<file path="config.mk">
export PLATFORM = asap7
export DESIGN_NAME = gmii_rx_framer_flat
export DESIGN_NICKNAME = d
export VERILOG_FILES = /design/src/rtl/eth_pkg.sv /design/src/rtl/gmii_rx_framer_if.sv /design/src/rtl/crc32_d8.sv /design/src/rtl/gmii_rx_framer.sv /design/src/flat_wrapper.sv
export SDC_FILE = /design/constraint.sdc
export NUM_CORES = 1
export LEC_CHECK = 0
export BUFFER_PORTS_ARGS = -buffer_cell BUFx2_ASAP7_75t_R
export CAP_MARGIN = 20
export CORE_MARGIN = 2
export CORE_UTILIZATION = 55
export CORNER = BC
export CTS_CLUSTER_DIAMETER = 20
export DETAILED_ROUTE_END_ITERATION = 8
export PLACE_DENSITY = 0.77
export SYNTH_ARGS = -nofsm -noshare
export SYNTH_HDL_FRONTEND = slang
export SYNTH_SLANG_ARGS = --single-unit
</file>
<file path="constraint.sdc">
# times in ps, capacitances in fF
create_clock -name CLOCK -period 360 [get_ports CLOCK]
set_clock_uncertainty 20 [all_clocks]
set_input_delay 54 -clock CLOCK [delete_from_list [all_inputs] [get_ports CLOCK]]
set_output_delay 54 -clock CLOCK [all_outputs]
set_load 5 [all_outputs]
</file>
<file path="src/rtl/eth_pkg.sv">
// -----------------------------------------------------------------------------
// eth_pkg
// Shared Ethernet receive constants, the framer state type and the default
// frame-length limits used by gmii_rx_framer and crc32_d8.
// No ports (package).
// -----------------------------------------------------------------------------
package eth_pkg;

    localparam logic [7:0]  ETH_PREAMBLE  = 8'h55;
    localparam logic [7:0]  ETH_SFD       = 8'hD5;
    localparam logic [31:0] CRC32_POLY    = 32'h04C11DB7;
    // Good-frame residue expressed MSB-first; the LSB-first CRC register holds
    // the bit-reversed form of this value after a correct FCS.
    localparam logic [31:0] CRC32_RESIDUE = 32'hC704DD7B;

    localparam int MIN_FRAME_DEF = 64;
    localparam int MAX_FRAME_DEF = 1518;

    typedef enum logic [1:0] {
        ST_IDLE,
        ST_PREAMBLE,
        ST_DATA,
        ST_DROP
    } framer_state_t;

    function automatic logic [31:0] reflect32(input logic [31:0] v);
        logic [31:0] r;
        for (int i = 0; i < 32; i++) begin
            r[i] = v[31 - i];
        end
        return r;
    endfunction

endpackage

</file>
<file path="src/rtl/gmii_rx_framer_if.sv">
// -----------------------------------------------------------------------------
// gmii_rx_framer_if
// Bundles the GMII receive inputs and the framed byte-stream / status outputs
// of gmii_rx_framer.
//   rx_dv, rx_er, rxd           : GMII receive side (into the framer)
//   newpkt, dataValid, data     : framed byte stream (out of the framer)
//   pkt_end, pkt_err            : end-of-frame strobe and its error qualifier
//   frames_ok, frames_err       : wrapping good/bad frame counters
// modport master : the framer (drives the stream and counters)
// modport slave  : the environment (drives GMII, consumes the stream)
// -----------------------------------------------------------------------------
interface gmii_rx_framer_if;

    logic        rx_dv;
    logic        rx_er;
    logic [7:0]  rxd;
    logic        newpkt;
    logic        dataValid;
    logic [7:0]  data;
    logic        pkt_end;
    logic        pkt_err;
    logic [15:0] frames_ok;
    logic [15:0] frames_err;

    modport master (
        input  rx_dv, rx_er, rxd,
        output newpkt, dataValid, data, pkt_end, pkt_err, frames_ok, frames_err
    );

    modport slave (
        output rx_dv, rx_er, rxd,
        input  newpkt, dataValid, data, pkt_end, pkt_err, frames_ok, frames_err
    );

endinterface

</file>
<file path="src/rtl/crc32_d8.sv">
// -----------------------------------------------------------------------------
// crc32_d8
// Byte-wide Ethernet CRC-32 step (LSB-first, reflected polynomial, register
// preset to all ones, no final inversion).
//   clk, rst_n : clock, asynchronous active-low reset
//   clear      : preset the register to 32'hFFFFFFFF (wins over enable)
//   enable     : fold din into the register
//   din        : data byte
//   crc        : current register value
// -----------------------------------------------------------------------------
module crc32_d8
    import eth_pkg::*;
(
    input  logic        clk,
    input  logic        rst_n,
    input  logic        clear,
    input  logic        enable,
    input  logic [7:0]  din,
    output logic [31:0] crc
);

    localparam logic [31:0] POLY_REFL = reflect32(CRC32_POLY);

    logic [31:0] crc_q;
    logic [31:0] crc_d;
    logic [31:0] step;

    always_comb begin
        step = crc_q ^ {24'd0, din};
        for (int i = 0; i < 8; i++) begin
            step = step[0] ? ((step >> 1) ^ POLY_REFL) : (step >> 1);
        end
        crc_d = crc_q;
        if (clear) begin
            crc_d = '1;
        end else if (enable) begin
            crc_d = step;
        end
    end

    always_ff @(posedge clk or negedge rst_n) begin
        if (!rst_n) begin
            crc_q <= '1;
        end else begin
            crc_q <= crc_d;
        end
    end

    assign crc = crc_q;

endmodule

</file>
<file path="src/rtl/gmii_rx_framer.sv">
// -----------------------------------------------------------------------------
// gmii_rx_framer
// Turns a raw GMII receive stream into the newpkt/dataValid/data byte stream:
// strips preamble and SFD, withholds the 4-byte FCS through a 4-deep delay
// pipe, flags runt / oversize / rx_er frames and counts good and bad frames.
//   CLOCK    : system clock, one GMII byte per cycle
//   RESET_N  : asynchronous active-low reset
//   bus      : gmii_rx_framer_if.master (GMII in, stream + status out)
// Parameters: MAX_FRAME / MIN_FRAME, frame length limits DA..FCS inclusive.
// Optional feature macro GMII_RX_FCS_CHECK_EN: when defined, a CRC-32 checks
// the FCS and a bad residue marks the frame as errored.
// -----------------------------------------------------------------------------
module gmii_rx_framer
    import eth_pkg::*;
#(
    parameter int MAX_FRAME = MAX_FRAME_DEF,
    parameter int MIN_FRAME = MIN_FRAME_DEF
) (
    input  logic             CLOCK,
    input  logic             RESET_N,
    gmii_rx_framer_if.master bus
);

    framer_state_t   state_q,      state_d;
    logic [3:0][7:0] pipe_q,       pipe_d;
    logic [2:0]      fill_q,       fill_d;
    logic [10:0]     length_q,     length_d;
    logic            err_q,        err_d;
    logic            framed_q,     framed_d;
    logic            newpkt_q,     newpkt_d;
    logic            dv_q,         dv_d;
    logic [7:0]      data_q,       data_d;
    logic            pkt_end_q,    pkt_end_d;
    logic            pkt_err_q,    pkt_err_d;
    logic [15:0]     frames_ok_q,  frames_ok_d;
    logic [15:0]     frames_err_q, frames_err_d;

    logic start_sfd;
    logic over_max;
    logic byte_acc;
    logic runt;
    logic crc_bad;
    logic frame_bad;

    always_comb begin
        start_sfd = bus.rx_dv && (bus.rxd == ETH_SFD) &&
                    ((state_q == ST_IDLE) || (state_q == ST_PREAMBLE));
        // The incoming byte would push the frame past MAX_FRAME.
        over_max  = ({1'b0, length_q} + 12'd1) > 12'(MAX_FRAME);
        byte_acc  = (state_q == ST_DATA) && bus.rx_dv && !over_max;
        runt      = 32'(length_q) < MIN_FRAME;
        frame_bad = err_q || runt || crc_bad;
    end

`ifdef GMII_RX_FCS_CHECK_EN
    logic [31:0] crc;

    crc32_d8 u_crc (
        .clk    (CLOCK),
        .rst_n  (RESET_N),
        .clear  (start_sfd),
        .enable (byte_acc),
        .din    (bus.rxd),
        .crc    (crc)
    );

    assign crc_bad = (reflect32(crc) != CRC32_RESIDUE);
`else
    assign crc_bad = 1'b0;
`endif

    always_comb begin
        state_d      = state_q;
        pipe_d       = pipe_q;
        fill_d       = fill_q;
        length_d     = length_q;
        err_d        = err_q;
        framed_d     = framed_q;
        newpkt_d     = 1'b0;
        dv_d         = 1'b0;
        data_d       = data_q;
        pkt_end_d    = 1'b0;
        pkt_err_d    = 1'b0;
        frames_ok_d  = frames_ok_q;
        frames_err_d = frames_err_q;

        case (state_q)
            ST_IDLE, ST_PREAMBLE: begin
                if (start_sfd) begin
                    state_d  = ST_DATA;
                    newpkt_d = 1'b1;
                    fill_d   = 3'd0;
                    length_d = 11'd0;
                    err_d    = 1'b0;
                    framed_d = 1'b1;
                end else if (bus.rx_dv && (bus.rxd == ETH_PREAMBLE)) begin
                    state_d = ST_PREAMBLE;
                end else if (bus.rx_dv) begin
                    state_d  = ST_DROP;
                    framed_d = 1'b0;
                end else begin
                    state_d = ST_IDLE;
                end
            end

            ST_DATA: begin
                if (byte_acc) begin
                    length_d = (&length_q) ? length_q : (length_q + 11'd1);
                    pipe_d   = {pipe_q[2:0], bus.rxd};
                    if (bus.rx_er) begin
                        err_d = 1'b1;
                    end
                    // Only bytes that have been followed by four more leave
                    // the pipe; whatever is left at rx_dv fall is the FCS.
                    if (fill_q == 3'd4) begin
                        dv_d   = 1'b1;
                        data_d = pipe_q[3];
                    end else begin
                        fill_d = fill_q + 3'd1;
                    end
                end else if (bus.rx_dv) begin
                    err_d   = 1'b1;
                    state_d = ST_DROP;
                end else begin
                    state_d   = ST_IDLE;
                    framed_d  = 1'b0;
                    pkt_end_d = 1'b1;
                    pkt_err_d = frame_bad;
                    if (frame_bad) begin
                        frames_err_d = frames_err_q + 16'd1;
                    end else begin
                        frames_ok_d = frames_ok_q + 16'd1;
                    end
                end
            end

            ST_DROP: begin
                if (!bus.rx_dv) begin
                    state_d  = ST_IDLE;
                    framed_d = 1'b0;
                    // Only a frame that already announced newpkt gets closed.
                    if (framed_q) begin
                        pkt_end_d    = 1'b1;
                        pkt_err_d    = 1'b1;
                        frames_err_d = frames_err_q + 16'd1;
                    end
                end
            end

            default: begin
                state_d = ST_IDLE;
            end
        endcase
    end

    always_ff @(posedge CLOCK or negedge RESET_N) begin
        if (!RESET_N) begin
            state_q      <= ST_IDLE;
            pipe_q       <= '0;
            fill_q       <= '0;
            length_q     <= '0;
            err_q        <= 1'b0;
            framed_q     <= 1'b0;
            newpkt_q     <= 1'b0;
            dv_q         <= 1'b0;
            data_q       <= '0;
            pkt_end_q    <= 1'b0;
            pkt_err_q    <= 1'b0;
            frames_ok_q  <= '0;
            frames_err_q <= '0;
        end else begin
            state_q      <= state_d;
            pipe_q       <= pipe_d;
            fill_q       <= fill_d;
            length_q     <= length_d;
            err_q        <= err_d;
            framed_q     <= framed_d;
            newpkt_q     <= newpkt_d;
            dv_q         <= dv_d;
            data_q       <= data_d;
            pkt_end_q    <= pkt_end_d;
            pkt_err_q    <= pkt_err_d;
            frames_ok_q  <= frames_ok_d;
            frames_err_q <= frames_err_d;
        end
    end

    assign bus.newpkt     = newpkt_q;
    assign bus.dataValid  = dv_q;
    assign bus.data       = data_q;
    assign bus.pkt_end    = pkt_end_q;
    assign bus.pkt_err    = pkt_err_q;
    assign bus.frames_ok  = frames_ok_q;
    assign bus.frames_err = frames_err_q;

endmodule

</file>
<file path="src/flat_wrapper.sv">
// flat-port wrapper written by rule: the top's interface ports become plain ports
module gmii_rx_framer_flat import eth_pkg::*;
#(
    parameter int MAX_FRAME = MAX_FRAME_DEF,
    parameter int MIN_FRAME = MIN_FRAME_DEF
)
  (CLOCK, RESET_N, bus_rx_dv, bus_rx_er, bus_rxd, bus_newpkt, bus_dataValid, bus_data, bus_pkt_end, bus_pkt_err, bus_frames_ok, bus_frames_err);
  gmii_rx_framer_if bus_i ();
  input  logic CLOCK;
  input  logic RESET_N;
  input wire logic [$bits(bus_i.rx_dv)-1:0] bus_rx_dv;
  input wire logic [$bits(bus_i.rx_er)-1:0] bus_rx_er;
  input wire logic [$bits(bus_i.rxd)-1:0] bus_rxd;
  output wire logic [$bits(bus_i.newpkt)-1:0] bus_newpkt;
  output wire logic [$bits(bus_i.dataValid)-1:0] bus_dataValid;
  output wire logic [$bits(bus_i.data)-1:0] bus_data;
  output wire logic [$bits(bus_i.pkt_end)-1:0] bus_pkt_end;
  output wire logic [$bits(bus_i.pkt_err)-1:0] bus_pkt_err;
  output wire logic [$bits(bus_i.frames_ok)-1:0] bus_frames_ok;
  output wire logic [$bits(bus_i.frames_err)-1:0] bus_frames_err;
  assign bus_i.rx_dv = bus_rx_dv;
  assign bus_i.rx_er = bus_rx_er;
  assign bus_i.rxd = bus_rxd;
  assign bus_newpkt = bus_i.newpkt;
  assign bus_dataValid = bus_i.dataValid;
  assign bus_data = bus_i.data;
  assign bus_pkt_end = bus_i.pkt_end;
  assign bus_pkt_err = bus_i.pkt_err;
  assign bus_frames_ok = bus_i.frames_ok;
  assign bus_frames_err = bus_i.frames_err;
  gmii_rx_framer #(.MAX_FRAME(MAX_FRAME), .MIN_FRAME(MIN_FRAME)) u_core (.CLOCK(CLOCK), .RESET_N(RESET_N), .bus(bus_i));
endmodule
</file>
<file path="asap7_excerpts/config.mk">
# Some lines of asap7/config.mk
# The design's config.mk overrides what is set with ?=.
export DONT_USE_CELLS          = *x1p*_ASAP7* *xp*_ASAP7*
export DONT_USE_CELLS          += SDF* ICG*
export PLACE_DENSITY ?= 0.60
export MIN_ROUTING_LAYER       ?= M2
export MIN_CLK_ROUTING_LAYER   ?= M4
export MAX_ROUTING_LAYER       ?= M7
</file>
<file path="asap7_excerpts/tech.lef">
# Some lines of asap7/lef/asap7_tech_1x_201209.lef
LAYER M1
  TYPE ROUTING ;
  DIRECTION VERTICAL ;
  PITCH 0.036 ;
  WIDTH 0.018 ;
END M1
LAYER M2
  TYPE ROUTING ;
  DIRECTION HORIZONTAL ;
  WIDTH 0.018 ;
  PITCH 0.045 0.036 ;
END M2
LAYER M3
  TYPE ROUTING ;
  DIRECTION VERTICAL ;
  PITCH 0.036 ;
  WIDTH 0.018 ;
END M3
LAYER M4
  TYPE ROUTING ;
  DIRECTION HORIZONTAL ;
  PITCH 0.048 ;
  WIDTH 0.024 ;
END M4
LAYER M5
  TYPE ROUTING ;
  DIRECTION VERTICAL ;
  PITCH 0.048 ;
  WIDTH 0.024 ;
END M5
LAYER M6
  TYPE ROUTING ;
  DIRECTION HORIZONTAL ;
  PITCH 0.064 ;
  WIDTH 0.032 ;
END M6
LAYER M7
  TYPE ROUTING ;
  DIRECTION VERTICAL ;
  PITCH 0.064 ;
  WIDTH 0.032 ;
  TYPE ROUTING ;
  DIRECTION VERTICAL ;
END M7
# Some lines of asap7/lef/asap7sc7p5t_28_R_1x_220121a.lef
SITE asap7sc7p5t
  CLASS CORE ;
  SIZE 0.054 BY 0.270 ;
END asap7sc7p5t
</file>
<file path="asap7_excerpts/setRC.tcl">
# Some lines of asap7/setRC.tcl
# kohm/um and fF/um, for estimates until the routed wires are extracted.
set_layer_rc -layer M2 -resistance 4.62311E-02 -capacitance 1.84542E-01
set_layer_rc -layer M3 -resistance 3.63251E-02 -capacitance 1.53955E-01
set_layer_rc -layer M4 -resistance 2.03083E-02 -capacitance 1.89434E-01
set_layer_rc -layer M5 -resistance 1.93005E-02 -capacitance 1.71593E-01
set_layer_rc -layer M6 -resistance 1.18619E-02 -capacitance 1.76146E-01
set_layer_rc -layer M7 -resistance 1.25311E-02 -capacitance 1.47030E-01
set_wire_rc -signal -resistance 3.23151E-02 -capacitance 1.73323E-01
set_wire_rc -clock -resistance 5.13971E-02 -capacitance 1.44549E-01
</file>
<file path="asap7_excerpts/cells.lib">
/* Parts of the Liberty data used for synthesis and timing (excerpt, values as in the source).
   Cells: for some kinds of gate, the type with the most total area after synthesis (run 1). Some
   cells of the worst setup path after synthesis (run 1) are included. Some of that path's arcs have
   their delay table, with only the index points near the path's slews and loads. All files have the
   units and conditions of the first. Everything else is left out. */
/* asap7/lib/NLDM/asap7sc7p5t_AO_RVT_FF_nldm_211120.lib.gz */
library (asap7sc7p5t_AO_RVT_FF_nldm_211120) {
  delay_model : table_lookup;
  capacitive_load_unit (1,ff);
  leakage_power_unit : "1pW";
  time_unit : "1ps";
  voltage_unit : "1V";
  input_threshold_pct_fall : 50;
  input_threshold_pct_rise : 50;
  nom_temperature : 0;
  nom_voltage : 0.77;
  output_threshold_pct_fall : 50;
  output_threshold_pct_rise : 50;
  slew_lower_threshold_pct_fall : 10;
  slew_lower_threshold_pct_rise : 10;
  slew_upper_threshold_pct_fall : 90;
  slew_upper_threshold_pct_rise : 90;
  operating_conditions (PVT_0P77V_0C) {
    process : 1;
    temperature : 0;
    voltage : 0.77;
  }
  cell (AOI21x1_ASAP7_75t_R) {
    area : 0.11664;
    leakage_power () {
      value : 80.7926;
    }
    pin (Y) {
      direction : output;
      function : "(!A1 * !B) + (!A2 * !B)";
      max_capacitance : 23.04;
    }
    pin (A1) {
      direction : input;
      capacitance : 1.23979;
    }
    pin (A2) {
      direction : input;
      capacitance : 1.08977;
    }
    pin (B) {
      direction : input;
      capacitance : 1.24162;
    }
  }
}
/* asap7/lib/NLDM/asap7sc7p5t_SIMPLE_RVT_FF_nldm_211120.lib.gz */
library (asap7sc7p5t_SIMPLE_RVT_FF_nldm_250407) {
  lu_table_template (delay_template_7x7) {
    variable_1 : input_net_transition;
    variable_2 : total_output_net_capacitance;
  }
  cell (AND2x2_ASAP7_75t_R) {
    area : 0.08748;
    cell_leakage_power : 91.3895;
    leakage_power () {
      value : 91.3895;
    }
    pin (Y) {
      direction : output;
      function : "(A * B)";
      max_capacitance : 92.16;
    }
    pin (A) {
      direction : input;
      capacitance : 0.565527;
    }
    pin (B) {
      direction : input;
      capacitance : 0.577011;
    }
  }
  cell (AND5x1_ASAP7_75t_R) {
    area : 0.11664;
    pin (Y) {
      direction : output;
      function : "(A * B * C * D * E)";
      max_capacitance : 368.64;
      timing () {
        related_pin : "D";
        timing_sense : positive_unate;
        timing_type : combinational;
        cell_fall (delay_template_7x7) {
          index_1 ("10, 20, 40");
          index_2 ("5.76, 11.52");
          values ( \
            "29.9202, 43.3653", \
            "33.2821, 46.7168", \
            "38.889, 52.3186" \
          );
        }
      }
    }
    pin (A) {
      direction : input;
      capacitance : 0.565781;
    }
    pin (B) {
      direction : input;
      capacitance : 0.521039;
    }
    pin (C) {
      direction : input;
      capacitance : 0.519626;
    }
    pin (D) {
      direction : input;
      capacitance : 0.519304;
    }
    pin (E) {
      direction : input;
      capacitance : 0.560405;
    }
  }
  cell (OR3x1_ASAP7_75t_R) {
    area : 0.08748;
    pin (Y) {
      direction : output;
      function : "(A) + (B) + (C)";
      max_capacitance : 46.08;
      timing () {
        related_pin : "B";
        timing_sense : positive_unate;
        timing_type : combinational;
        cell_fall (delay_template_7x7) {
          index_1 ("20, 40");
          index_2 ("1.44, 2.88, 5.76");
          values ( \
            "25.0305, 29.2927, 36.6892", \
            "28.6273, 33.0291, 40.5594" \
          );
        }
      }
    }
    pin (A) {
      direction : input;
      capacitance : 0.653695;
    }
    pin (B) {
      direction : input;
      capacitance : 0.613187;
    }
    pin (C) {
      direction : input;
      capacitance : 0.646268;
    }
  }
  cell (OR5x1_ASAP7_75t_R) {
    area : 0.11664;
    pin (Y) {
      direction : output;
      function : "(A) + (B) + (C) + (D) + (E)";
      max_capacitance : 46.08;
      timing () {
        related_pin : "E";
        timing_sense : positive_unate;
        timing_type : combinational;
        cell_fall (delay_template_7x7) {
          index_1 ("10, 20, 40");
          index_2 ("1.44, 2.88, 5.76");
          values ( \
            "35.5111, 40.6736, 49.1681", \
            "36.968, 42.1233, 50.6051", \
            "39.3605, 44.5211, 53.0345" \
          );
        }
      }
    }
    pin (A) {
      direction : input;
      capacitance : 0.56734;
    }
    pin (B) {
      direction : input;
      capacitance : 0.522478;
    }
    pin (C) {
      direction : input;
      capacitance : 0.520474;
    }
    pin (D) {
      direction : input;
      capacitance : 0.52088;
    }
    pin (E) {
      direction : input;
      capacitance : 0.561649;
    }
  }
  cell (XNOR2x2_ASAP7_75t_R) {
    area : 0.16038;
    cell_leakage_power : 154.365;
    leakage_power () {
      value : 154.365;
    }
    pin (Y) {
      direction : output;
      function : "(A * B) + (!A * !B)";
      max_capacitance : 92.16;
      timing () {
        related_pin : "B";
        timing_sense : non_unate;
        timing_type : combinational;
        cell_rise (delay_template_7x7) {
          index_1 ("10, 20");
          index_2 ("1.44, 2.88");
          values ( \
            "21.748, 24.0141", \
            "24.3823, 26.647" \
          );
        }
      }
    }
    pin (A) {
      direction : input;
      capacitance : 1.08224;
    }
    pin (B) {
      direction : input;
      capacitance : 1.01434;
    }
  }
}
/* asap7/lib/NLDM/asap7sc7p5t_SEQ_RVT_FF_nldm_220123.lib */
library (asap7sc7p5t_SEQ_RVT_FF_nldm_220123) {
  lu_table_template (delay_template_7x7) {
    variable_1 : input_net_transition;
    variable_2 : total_output_net_capacitance;
  }
  cell (DFFASRHQNx1_ASAP7_75t_R) {
    area : 0.37908;
    leakage_power () {
      value : 190.671;
    }
    pin (QN) {
      direction : output;
      function : "IQN";
      max_capacitance : 46.08;
      timing () {
        related_pin : "CLK";
        timing_sense : non_unate;
        timing_type : rising_edge;
        cell_fall (delay_template_7x7) {
          index_1 ("5, 10");
          index_2 ("1.44, 2.88, 5.76, 11.52");
          values ( \
            "40.4407, 46.7566, 56.3899, 71.9257", \
            "41.9779, 48.2945, 57.9249, 73.4601" \
          );
        }
      }
    }
    pin (CLK) {
      direction : input;
      capacitance : 0.503152;
    }
    pin (D) {
      direction : input;
      capacitance : 0.623429;
    }
    pin (RESETN) {
      direction : input;
      capacitance : 0.802909;
    }
    pin (SETN) {
      direction : input;
      capacitance : 1.16446;
    }
    ff (IQN,IQNN) {
      clear : "!SETN";
      clocked_on : "CLK";
      next_state : "!D";
      preset : "!RESETN";
    }
  }
}
</file>
**Cells and area after synthesis (run 1), for the excerpt's cell types**

Instances and area:

| cell type | count | total area (sq um) |
|---|---|---|
| DFFASRHQNx1 | 94 | 35.634 |
| AOI21x1 | 36 | 4.199 |
| AND2x2 | 45 | 3.937 |
| XNOR2x2 | 23 | 3.689 |
| OR3x1 | 20 | 1.750 |
| OR5x1 | 8 | 0.933 |
| AND5x1 | 1 | 0.117 |
| types not in the excerpt (21) | 194 | 15.819 |
| all cells | 421 | 66.077 |

**Slew, load and delay along the worst setup path after synthesis (run 1)**

No wires, ideal clock.

- Path kind: reg-to-reg
- Clock arrival at the launching flip-flop: 0.0 ps

Arc by arc:

| cell type | timing arc | edges | slew at the input (ps) | load (fF) | cell delay (ps) | output arrival (ps) |
|---|---|---|---|---|---|---|
| DFFASRHQNx1 | CLK->QN | rise->fall | 0.0 | 5.01 | 52.4 | 52.4 |
| AND5x1 | D->Y | fall->fall | 36.9 | 2.89 | 31.3 | 83.7 |
| OR5x1 | E->Y | fall->fall | 17.5 | 3.21 | 42.7 | 126.4 |
| OR5x1 | E->Y | fall->fall | 24.2 | 1.48 | 37.6 | 164.0 |
| OR5x1 | E->Y | fall->fall | 15.8 | 3.19 | 42.4 | 206.4 |
| OR3x1 | B->Y | fall->fall | 24.2 | 1.47 | 25.9 | 232.3 |
| XNOR2x2 | B->Y | fall->rise | 12.8 | 0.62 | 21.2 | 253.5 |

- Data arrival time: 253.5 ps
- Data required time: 325.3 ps
- Slack: 71.8 ps

==> results of run 1 <==
-- final cells by class --
cell class	count	area (um2)
fill	595	39.5
sequential	94	35.6
multi-input combinational	245	26.3
timing repair buffer	69	5.18
tie	94	4.11
inverter	64	2.80
tap	80	2.33
clock buffer	15	1.88
clock inverter	1	0.102
-- cell usage in the layout, fill, tap and decap left out, types with 9 or more instances in the layout --
master and count:
AND3x1 15, AOI21x1 36, OR3x1 20, BUFx2 65
INVx1 64, AND2x2 45, DFFASRHQNx1 94, NOR2x1 10
OA21x2 10, OR4x1 16, BUFx4 9, OAI21x1 16
XNOR2x2 23, AO21x1 21, TIEHIx1 94
-- power by group --
part | switching, uW | total, uW | internal (uW) | leakage [uW]
logic | 150 | 291 | 141 | 0.0252
clock network | 128 | 260 | 131 | 0.00161
registers | 105 | 587 | 482 | 0.0112
-- per-stage QoR --
step / power (uW) / setup WS, ps / instance area (um2) / hold WS, ps / instances
after floorplan: 826 / 71.8 / 70.1 / 17.1 / 514
after global placement: 881 / 54.7 / 75.7 / 18.7 / 638
after detailed placement: 888 / 50.7 / 75.7 / 19.0 / 638
after CTS: 1140 / 48.0 / 78.3 / 2.11 / 662
after global routing: 1170 / 29.6 / 78.3 / 0.632 / 662
final: 1140 / 41.8 / 78.3 / 3.38 / 662
-- registers in the layout (all words and copies together), names as in the netlist, 2 cells and up --
signal,flops
u_core.pipe_q,32
u_core.bus.data,8
u_core.state_q,2
u_core.bus.frames_ok,16
u_core.length_q,11
u_core.fill_q,3
u_core.bus.frames_err,16
-- worst max-delay path: stages, from the launching register on --
cell	delay (ps)
DFFASRHQNx1	61
OR5x1	52
OR5x1	47
AOI21x1	16
AOI211x1	14
BUFx3	41
NAND2x2	41
AOI21x1	11
-- path summary, 6_finish.rpt --
path	from	end	slack [ps]	cells past startpoint
worst max-delay path	u_core.length_q[1]	u_core.bus.data[5]	42	7
worst min-delay path	bus_rx_dv	u_core.state_q[0]	3	2
worst max register to register	u_core.length_q[1]	u_core.bus.data[5]	42	7
max in group asynchronous	RESET_N	u_core.bus.pkt_end	220	2
worst min register to register	u_core.pipe_q[23]	u_core.pipe_q[23]	19	1
min in group asynchronous	RESET_N	u_core.bus.frames_err[15]	11	1
-- per-layer routing --
metal	share of wire, %	track usage [%]	vias to the layer above
M3	50	12.2	227
M6	0	0	0
M1	-	-	1605
M2	37	14.0	2308
M5	2.6	1.79	0
M4	9.6	2.42	40
M7	0	0	-
-- what timing repair did --
action,4_1_cts,5_1_grt
endpoints found under the hold margin,8,0
setup endpoints to repair,0,0
hold buffers,8,0
-- cells by family (layout without fill, tap and decap cells) --
group / after synthesis / count (layout) / share of synthesized area, %
XOR/XNOR: 23 / 23 / 5.58
flip-flops: 94 / 94 / 53.9
other: 1 / 94 / 0.0662
AO/OA/AOI/OAI: 93 / 93 / 16.0
buffers and inverters: 81 / 149 / 6.24
AND/OR/NAND/NOR: 129 / 129 / 18.1
==> results, run 1 <==
- The flow ran to the end, and the final reports show no timing, DRC or antenna violations.
- The end-of-flow core utilization is around two thirds.
- The top cell type's share of synthesized area is between 50% and 60%.
- Setup violations remaining at the end of the flow were counted as 0.
- The cell taking the most area after synthesis is DFFASRHQNx1.
- The die outline height is between 10 and 15 um.
- Clock tree synthesis inserted a total of 9 buffers.
- For the worst setup path, the data arrival time is about 340 ps.
- The clock slew at the register clock pins of the worst setup and hold paths is 19 ps.
- CTS built an H-tree with a depth of 3.
- The kind of start point of the critical path is a flop.
- The analysis attributes to cell leakage a power of ~0.038 uW.
- The largest net degree at the start of global routing is 48.
- The core area is about 120 um2.
- The congestion estimate from routability-driven global placement came to ~0.53.
- The share of async-settable or async-resettable flops after synthesis is 100%.
- The number of buffers on the longest clock path is 2.
- The starting DRC count in detailed routing is between 90 and 100.
- The highest achievable clock rate is between 3 and 4 GHz.
- The number of max-cap violations is 0.
- The synthesized netlist contains 28 unique library cells.
- In the synthesized netlist, the cells that appear most often are DFFASRHQNx1, INVx1, AND2x2.
- The total clock sinks is 94.
- The total count of hold-check failures in the final report is 0.
- The type of element capturing the critical path is a flop.
- The global routing usage summed across all routing layers is slightly above 6%.
- The total overflow left after global routing is 0.
- The gate count after technology mapping is about 420.
- VDD sags by at most roughly 0.0064 V.
- The class of the worst hold path is in2reg.
- The final number of max-transition violations came to 0.
- The number of buffers inserted by port buffering is 55.
- The clock latency of the later-clocked register in the worst-skew pair is between 40 and 50 ps.
- Once the clock tree was built, the setup fixing pass inserted 0 buffers.
- Setup repair after global routing left no endpoint under its margin.
- The routed length on M2 is 416 um.
- By area the synthesized netlist is led by DFFASRHQNx1, AOI21x1, AND2x2.
- The mean area per synthesized cell is 0.157 um2.
- The area of the mapped netlist is ~66 um2.
- The HPWL after detailed placement is about 840 um.
- The relative slew slack is between 40% and 50%.
- In the detailed route, the total length drawn on M3 is around 560 um.
- In the routed layout, each cell is associated on average with a via count of ~6.3.
- The number of warning messages in the yosys log is 1.
- In this run the power density over the cells is 14500 nW/um2.
- The clock tree from TritonCTS is done.
- The most common cell in the synthesized netlist is DFFASRHQNx1.
- The portion of the clock cycle consumed by the worst path in the final layout is 88.4%.
- The post-detailed-route wirelength per cell is 1.68 um.
- The area growth from synthesis to layout is 18.5%.
- The largest fanout on the critical path is between 40 and 50.
- The post-route netlist has slightly below 30% of its cells at a drive strength greater than 1.
- The worst path needs 318 ps of the cycle, external delays included.
- The prevailing post-synth register cell is DFFASRHQNx1.
- Pin placement for this block handled 56 I/O pins.
- For the worst setup path, the data required time is about 380 ps.
- The die footprint is around 220 um2.
- The number of rows in the core area is 40.
- The critical path class is reg2reg.
- The clock tree root buffer cell is BUFx4.
- The number of antenna cells inserted is 0.
- The count of nets left with antenna violations once routing finished came out at 0.
- The pre-antenna-repair detailed-routing pass consisted of 4 iterations.
- For the pin with the worst max-slew slack, the measured transition is ~160 ps.
- The chip width is around 15 um.
- Across all layers, the routed design uses approximately 4200 vias.
- The total of flip-flops plus latches after synthesis is 94.
- The total wire length is between 1 and 1.5 mm.
- The first global-routing pass estimated 1.88 mm of wire.
- The M4 wirelength from detailed routing is about 110 um.
- The post-synthesis sequential area ratio is ~54%.
- The number of global-route vias before repair is around 4000.
- The final layout contains just under 600 nets.
- Post-CTS repair changed the size of 0 cells.
- The aggregate negative setup slack is 0 ps.
- The initial standard-cell utilization of the core is 56.1%.
- The post-route DRC violation count is 0.
Note: power is estimated with default switching activity, not from simulation.
==> inputs of run 2 (changes only) <==
==> constraint.sdc (replaced) <==
# times in ps, capacitances in fF
create_clock -name CLOCK -period 360 [get_ports CLOCK]
set_clock_uncertainty 20 [all_clocks]
set_input_delay 18 -clock CLOCK [delete_from_list [all_inputs] [get_ports CLOCK]]
set_output_delay 18 -clock CLOCK [all_outputs]
set_load 5 [all_outputs]
==> run 2 against run 1 <==
- worst hold slack improved by 0.79 ps
- count of clock-buffer cells in the layout fell by 2
- critical path depth up 1
- maximum frequency shrank 0.11%
- global-route usage is 0.21 points higher
- wire length increased by 6.5%
- non-clock buffer count increased by 34
- register-to-register slack hardly changed
- combinational power is 7% higher
- largest power group unchanged
==> results, run 2 (synthesized netlist as in run 1, its figures left out) <==
- Result of the run: finished clean (unchanged).
- The type of element capturing the critical path is a flop (unchanged).
- The required time at the worst-slack endpoint is 374 ps (was 383 ps).
- The residual overflow from global routing is 0 (unchanged).
- The number of buffers on the longest clock path is 2 (unchanged).
- The starting DRC count in detailed routing is 97 (unchanged).
- The clock slew at the register clock pins of the worst setup and hold paths is 21 ps (was 19 ps).
- The die outline height is 15.0 um (unchanged).
- The reported net switching power was 390 uW (was 383 uW).
- The clock tree from TritonCTS is done (unchanged).
- The total cell area at the placement stage is 75.7 um2 (about the same).
- The most frequent standard cell in the layout excluding fill and tap cells is BUFx2.
- The aggregate negative setup slack was 0 ps (unchanged).
- The total via count in the routed design is 4439 (was 4180).
- The portion of the clock cycle consumed by the worst path in the final layout is 88.5% (was 88.4%).
- Among the stages of the critical path, the cell type that occurs most often is OR5x1.
- The largest net degree at the start of global routing is 46 (was 48).
- The endpoint of the worst register-to-register path is u_core.pipe_q[2] (was u_core.bus.data[5]).
- The initial standard-cell utilization of the core is 56.1% (unchanged).
- The post-route DRC violation count is 0 (unchanged).
- Critical path, cell by cell: OR5x1 -> OR5x1 -> AOI21x1 -> AOI211x1 -> BUFx3 -> NOR2x1 -> AO21x1 -> BUFx2 (was OR5x1 -> OR5x1 -> AOI21x1 -> AOI211x1 -> BUFx3 -> NAND2x2 -> AOI21x1).
- The post-layout minimum cycle time is 319 ps (was 318 ps).
- The total count of hold-check failures in the final report is 0 (unchanged).
- The core area was 118 um2 (unchanged).
- The die footprint is 224 um2 (unchanged).
- The post-detailed-route wirelength per cell is 1.70 um (was 1.68 um).
- The remaining antenna violation count came to 0 (unchanged).
- The flip-flop count of the largest register, all copies and words added was 32 (unchanged).
- The relative slew slack is 47.9% (was 49.0%).
- The number of max-cap violations is 0 (unchanged).
- The number of top-level pins is 56 (unchanged).
- The final weighted congestion of routability-driven global placement is 0.532 (about the same).
- The clock tree root buffer cell was BUFx4 (unchanged).
- The number of buffers and inverters on the critical path is 2 (was 1).
- The register with the most flip-flops is u_core.pipe_q (unchanged).
- The detailed-routing iteration count for the pre-antenna-repair pass came to 3 (was 4).
- The class of the worst hold path is in2async (was in2reg).
- The final number of max-transition violations is 0 (unchanged).
- The number of buffers inserted by port buffering is 55 (unchanged).
- The standby leakage power was 0.0394 uW (was 0.0381 uW).
- Most used cells in the layout excluding fill and tap cells: BUFx2, DFFASRHQNx1, TIEHIx1 (was DFFASRHQNx1, TIEHIx1, BUFx2).
- The clock latency of the later-clocked register in the worst-skew pair is 49 ps (about the same).
- The end-of-flow core utilization is 68.5% (was 66.5%).
- The number of antenna cells inserted was 0 (unchanged).
- The power density normalized to cell area is 14100 nW/um2 (was 14500 nW/um2).
- The layout-stage area growth over the synthesis result came to 22.0% (was 18.5%).
- The register share of total power is 51.5% (was 51.6%).
- The first-pass GRT wire length is 1.95 mm (was 1.88 mm).
- The share of final-layout standard cells stronger than drive strength 1 came to 33.2% (was 29.4%).
- The HPWL after detailed placement is 870 um (was 835 um).
- The chip width is 15.0 um (unchanged).
- The total wire length is 1.18 mm (was 1.11 mm).
- The path depth of the worst reg2reg path is 8 (was 7).
- The final instance area was 80.6 um2 (was 78.3 um2).
- The share of total power in the clock network is 21.3% (was 22.8%).
- The global routing usage summed across all routing layers is 6.41% (was 6.20%).
- The part of the total power dissipated in combinational logic is 27.2% (was 25.6%).
- The number of nets in the layout is 623 (was 589).
- The family with the most delay on the worst path is simple AND/OR/NAND/NOR gates (unchanged).
- The maximum vdd ir drop is 0.00727 V (was 0.00639 V).
- The number of global-route vias before repair came to 4145 (was 3910).
- The highest achievable clock rate was 3.14 GHz (about the same).
- The total clock buffers created by CTS is 9 (unchanged).
- The number of vias per cell after detailed routing is 6.39 (was 6.31).
- The maximum cell stage delay along the critical path is 61 ps (about the same).
- The source of the worst register-to-register timing path is u_core.length_q[1] (unchanged).
- The worst-path cell with the longest stage delay is DFFASRHQNx1 (unchanged).
- The number of rows in the core area is 40 (unchanged).
- The flop-to-flop setup slack is 41 ps (was 42 ps).
- The CTS H-tree depth is 3 (unchanged).
- The critical path class is reg2reg (unchanged).
- The switching part of the total power came to 34.2% (was 33.7%).
- The timing startpoint of the critical path is u_core.length_q[1] (unchanged).
- The arrival time of data at the critical path endpoint is 333 ps (was 341 ps).
- The largest fanout on the critical path was 23 (was 46).
- The number of endpoints failing setup at the final stage is 0 (unchanged).
- The kind of start point of the critical path was a flop (unchanged).
- The total clock sinks is 94 (unchanged).
- The cell-internal power is 749 uW (was 754 uW).
- The transition time at the pin with the least slew margin was 167 ps (was 163 ps).
- Unrepaired setup endpoints after global routing: false (unchanged).
[run 2: cell types whose count changed in the layout (fill, tap and decap cells not counted), sizes merged]
cell / previous run / this run
INV: 65 / 66
BUF: 84 / 116
[run 2: power groups by stage]
| stage | logic, uW | clock network (uW) | registers [uW] |
|---|---|---|---|
| floorplan | 257 | 0 | 570 |
| global placement | 287 | 0 | 595 |
| detailed placement | 292 | 0 | 597 |
| CTS | 311 | 244 | 586 |
| global route | 324 | 256 | 593 |
| finish | 310 | 242 | 586 |
[run 2: final cells by class]
class / count / area (um2)
Sequential cell: 94 / 35.6
Multi-Input combinational cell: 245 / 26.3
Tap cell: 80 / 2.33
Timing Repair Buffer: 103 / 7.70
Clock inverter: 2 / 0.175
Clock buffer: 13 / 1.62
Inverter: 64 / 2.80
Fill cell: 606 / 37.2
Tie cell: 94 / 4.11
[run 2: worst max-delay path by stage]
stage | to | slack, ps | cells after the start
2_1_floorplan | u_core.bus.frames_ok[13] | 72 | 6
3_3_place_gp | u_core.fill_q[1] | 57 | 7
3_5_place_dp | u_core.fill_q[1] | 52 | 7
4_1_cts | u_core.pipe_q[3] | 46 | 8
5_1_grt | u_core.pipe_q[1] | 35 | 8
6_report | u_core.pipe_q[2] | 41 | 8
[run 2: routing by layer]
| layer | vias to the layer above | global-route usage, % | wire length (um) |
|---|---|---|---|
| M7 | - | 0 | 0 |
| M6 | 0 | 0 | 0 |
| M5 | 0 | 2.12 | 36 |
| M4 | 46 | 2.08 | 90 |
| M3 | 199 | 13.2 | 612 |
| M2 | 2522 | 13.9 | 442 |
| M1 | 1672 | - | - |
[run 2: repair_timing]
item / CTS / global route
hold endpoints to repair: 69 / 0
setup buffers: 0 / 0
hold buffers: 43 / 0
gates resized for setup: 0 / 0
[run 2: worst register-to-register path, stage delays in order (launching register included)]
cell and delay [ps]:
DFFASRHQNx1 61, OR5x1 53, OR5x1 48, AOI21x1 17, AOI211x1 25, BUFx3 41, NOR2x1 16, AO21x1 13
BUFx2 13
[run 2: through the flow]
stage / setup slack, ps / power [uW] / hold slack [ps] / std cells
detailed placement: 52.2 / 889 / 14.9 / 637
global placement: 57.3 / 882 / 14.3 / 637
floorplan: 71.8 / 826 / -18.9 / 514
CTS: 45.8 / 1140 / 5.98 / 695
global route: 34.7 / 1170 / 8.10 / 695
finish: 41.4 / 1140 / 4.16 / 695
==> inputs of run 3 (changes only) <==
CORE_UTILIZATION = 59   (was 55)
PLACE_DENSITY = 0.82   (was 0.77)
==> run 3 against run 2 <==
- maximum frequency decreased by 3.6%
- power shrank 1.4%
- global-route usage increased by 0.30 points
- clock power is 9.5% lower
- register-to-register slack got worse by 12 ps
- non-clock buffer count up 3
- count of clock-buffer cells in the layout up 1
- combinational power grew 6%
- design area increased by 0.34%
- worst hold slack improved by 1.8 ps
==> results, run 3 (synthesized netlist as in run 1, its figures left out) <==
- Result of the run: finished clean (unchanged).
- Most used cells in the layout excluding fill and tap cells: BUFx2, DFFASRHQNx1, TIEHIx1 (unchanged).
- The total via count in the routed design is 4411 (was 4439).
- The aggregate negative setup slack was 0 ps (unchanged).
- The M4 wirelength from detailed routing is 98 um (was 90 um).
- The number of buffers on the longest clock path is 2 (unchanged).
- The kind of start point of the critical path is a flop (unchanged).
- The family with the most delay on the worst path is simple AND/OR/NAND/NOR gates (unchanged).
- The number of endpoints failing setup at the final stage is 0 (unchanged).
- The number of nets in the layout is 626 (was 623).
- The number of top-level pins is 56 (unchanged).
- The number of standard cells in the final layout excluding fillers is 695 (unchanged).
- The number of rows in the core area is 38 (was 40).
- The number of global-route vias before repair is 4082 (was 4145).
- The standby leakage power is 0.0399 uW (was 0.0394 uW).
- The cell depth of the worst hold path is 5.
- The post-detailed-route wirelength per cell is 1.66 um (was 1.70 um).
- The path depth of the worst reg2reg path is 7 (was 8).
- The number of buffers inserted by port buffering was 55 (unchanged).
- The flop-to-flop setup slack is 30 ps (was 41 ps).
- The residual overflow from global routing is 0 (unchanged).
- The routed length on M2 is 418 um (was 442 um).
- The largest fanout on the critical path is 53 (was 23).
- The first-pass GRT wire length was 1.92 mm (was 1.95 mm).
- The remaining antenna violation count is 0 (unchanged).
- The total wire length is 1.15 mm (was 1.18 mm).
- The critical path class is reg2reg (unchanged).
- The post-layout minimum cycle time is 330 ps (was 319 ps).
- The number of vias per cell after detailed routing came to 6.35 (was 6.39).
- The M3 wire length was 609 um (was 612 um).
- The final number of max-transition violations was 0 (unchanged).
- The starting DRC count in detailed routing is 72 (was 97).
- The largest net degree at the start of global routing is 54 (was 46).
- The maximum vdd ir drop is 0.00582 V (was 0.00727 V).
- The power density normalized to cell area is 13900 nW/um2 (was 14100 nW/um2).
- The clock latency of the later-clocked register in the worst-skew pair is 49 ps (about the same).
- The share of final-layout standard cells stronger than drive strength 1 is 33.6% (was 33.2%).
- The total cell area at the placement stage is 76.1 um2 (was 75.7 um2).
- The end-of-flow core utilization was 74.9% (was 68.5%).
- The total power is 1120 uW (was 1140 uW).
- The portion of the clock cycle consumed by the worst path in the final layout is 91.8% (was 88.5%).
- The total clock buffers created by CTS came to 9 (unchanged).
- The relative slew slack is 48.2% (was 47.9%).
- The global routing usage summed across all routing layers is 6.72% (was 6.41%).
- The total count of hold-check failures in the final report is 0 (unchanged).
- The class of the worst hold path was in2reg (was in2async).
- The worst min-delay path endpoint is u_core.framed_q.
- The register with the most flip-flops is u_core.pipe_q (unchanged).
- The die outline height is 14.6 um (was 15.0 um).
- The clock slew at the register clock pins of the worst setup and hold paths is 32 ps (was 21 ps).
- The required time at the worst-slack endpoint came to 383 ps (was 374 ps).
- The total clock sinks came to 94 (unchanged).
- The CTS H-tree depth is 3 (unchanged).
- The count of filler cells inserted in the layout is 555 (was 606).
- The number of buffers and inverters on the critical path is 1 (was 2).
- The most frequent standard cell in the layout excluding fill and tap cells is BUFx2 (unchanged).
- Unrepaired setup endpoints after global routing: false (unchanged).
- The area used by sequential logic in the layout was 35.6 um2 (unchanged).
- The transition time at the pin with the least slew margin was 166 ps (was 167 ps).
- The core area is 108 um2 (was 118 um2).
- The highest achievable clock rate is 3.03 GHz (was 3.14 GHz).
- The chip width is 14.6 um (was 15.0 um).
- The post-route DRC violation count is 0 (unchanged).
- The number of antenna cells inserted is 0 (unchanged).
- The number of cells in the design after placement is 635 (was 637).
- The endpoint of the worst register-to-register path is u_core.bus.data[3] (was u_core.pipe_q[2]).
- The source of the worst register-to-register timing path was u_core.length_q[2] (was u_core.length_q[1]).
- The detailed-routing iteration count for the pre-antenna-repair pass is 4 (was 3).
- The type of element capturing the critical path is a flop (unchanged).
- The final weighted congestion of routability-driven global placement is 0.525 (was 0.532).
- The maximum cell stage delay along the critical path is 60 ps (was 61 ps).
- The clock tree root buffer cell was BUFx2 (was BUFx4).
- The layout-stage area growth over the synthesis result is 22.5% (was 22.0%).
- Critical path, cell by cell: OR5x1 -> OR5x1 -> AOI21x1 -> AOI211x1 -> BUFx24 -> NAND2x2 -> AOI21x1 (was OR5x1 -> OR5x1 -> AOI21x1 -> AOI211x1 -> BUFx3 -> NOR2x1 -> AO21x1 -> BUFx2).
- The HPWL after detailed placement is 815 um (was 870 um).
- In this run the most critical hold path is launched from bus_rx_dv.
- The final instance area is 80.9 um2 (was 80.6 um2).
- The arrival time of data at the critical path endpoint is 354 ps (was 333 ps).
- The worst-path cell with the longest stage delay is DFFASRHQNx1 (unchanged).
- The flip-flop count of the largest register, all copies and words added is 32 (unchanged).
- The area of the multi-input gates was 26.3 um2 (unchanged).
- The initial standard-cell utilization of the core is 61.2% (was 56.1%).
- The clock tree from TritonCTS is done (unchanged).
- The die footprint was 213 um2 (was 224 um2).
- The count of buffers added by post-CTS timing repair for setup came to 0 (unchanged).
- The number of max-cap violations is 0 (unchanged).
==> run 3: through the flow <==
stage | hold slack (ps) | setup WS [ps]
2_1_floorplan | -18.9 | 71.8
3_3_place_gp | 15.4 | 50.9
3_5_place_dp | 15.6 | 48.0
4_1_cts | 0.144 | 39.9
5_1_grt | 4.20 | 20.2
6_report | 5.93 | 29.6
==> run 3: final cells by class <==
| type | count | area share [%] |
|---|---|---|
| Timing Repair Buffer | 106 | 10.3 |
| Inverter | 64 | 3.46 |
| Clock inverter | 2 | 0.180 |
| Multi-Input combinational cell | 245 | 32.5 |
| Clock buffer | 14 | 1.78 |
| Tie cell | 94 | 5.08 |
| Tap cell | 76 | 2.74 |
| Sequential cell | 94 | 44.0 |
==> run 3: worst max-delay path by stage <==
stage / startpoint / to / slack, ps / cells past startpoint
2_1_floorplan: u_core.length_q[8] / u_core.bus.frames_ok[13] / 72 / 6
3_3_place_gp: u_core.length_q[2] / u_core.bus.data[2] / 51 / 7
3_5_place_dp: u_core.length_q[2] / u_core.bus.data[3] / 48 / 7
4_1_cts: u_core.length_q[2] / u_core.pipe_q[1] / 40 / 8
5_1_grt: u_core.length_q[2] / u_core.bus.data[3] / 20 / 7
6_report: u_core.length_q[2] / u_core.bus.data[3] / 30 / 7
==> run 3: repair_timing <==
item,4_1_cts,5_1_grt
hold endpoints to repair,64,19
gates resized for setup,0,0
hold buffers,43,1
==> run 3: where the power goes <==
part           internal (uW)  leakage, uW  switching, uW  total [uW]
Clock                   93.9      0.00119            126         219
Combinational            162       0.0275            167         329
Sequential               481       0.0112           93.2         574
==> run 3: metal layers <==
layer | vias to the layer above | part of all wire, % | GRT usage [%]
M1 | 1679 | - | -
M2 | 2470 | 36 | 14.8
M3 | 223 | 53 | 14.1
M4 | 39 | 8.5 | 2.00
M5 | 0 | 2.3 | 1.89
M6 | 0 | 0 | 0
M7 | - | 0 | 0
==> run 3: tightest hold or removal path, delay by kind of cell <==
family                 cells  cell delay (ps)
buffers and inverters      4               55
AOI/OAI and AO/OA          1               16
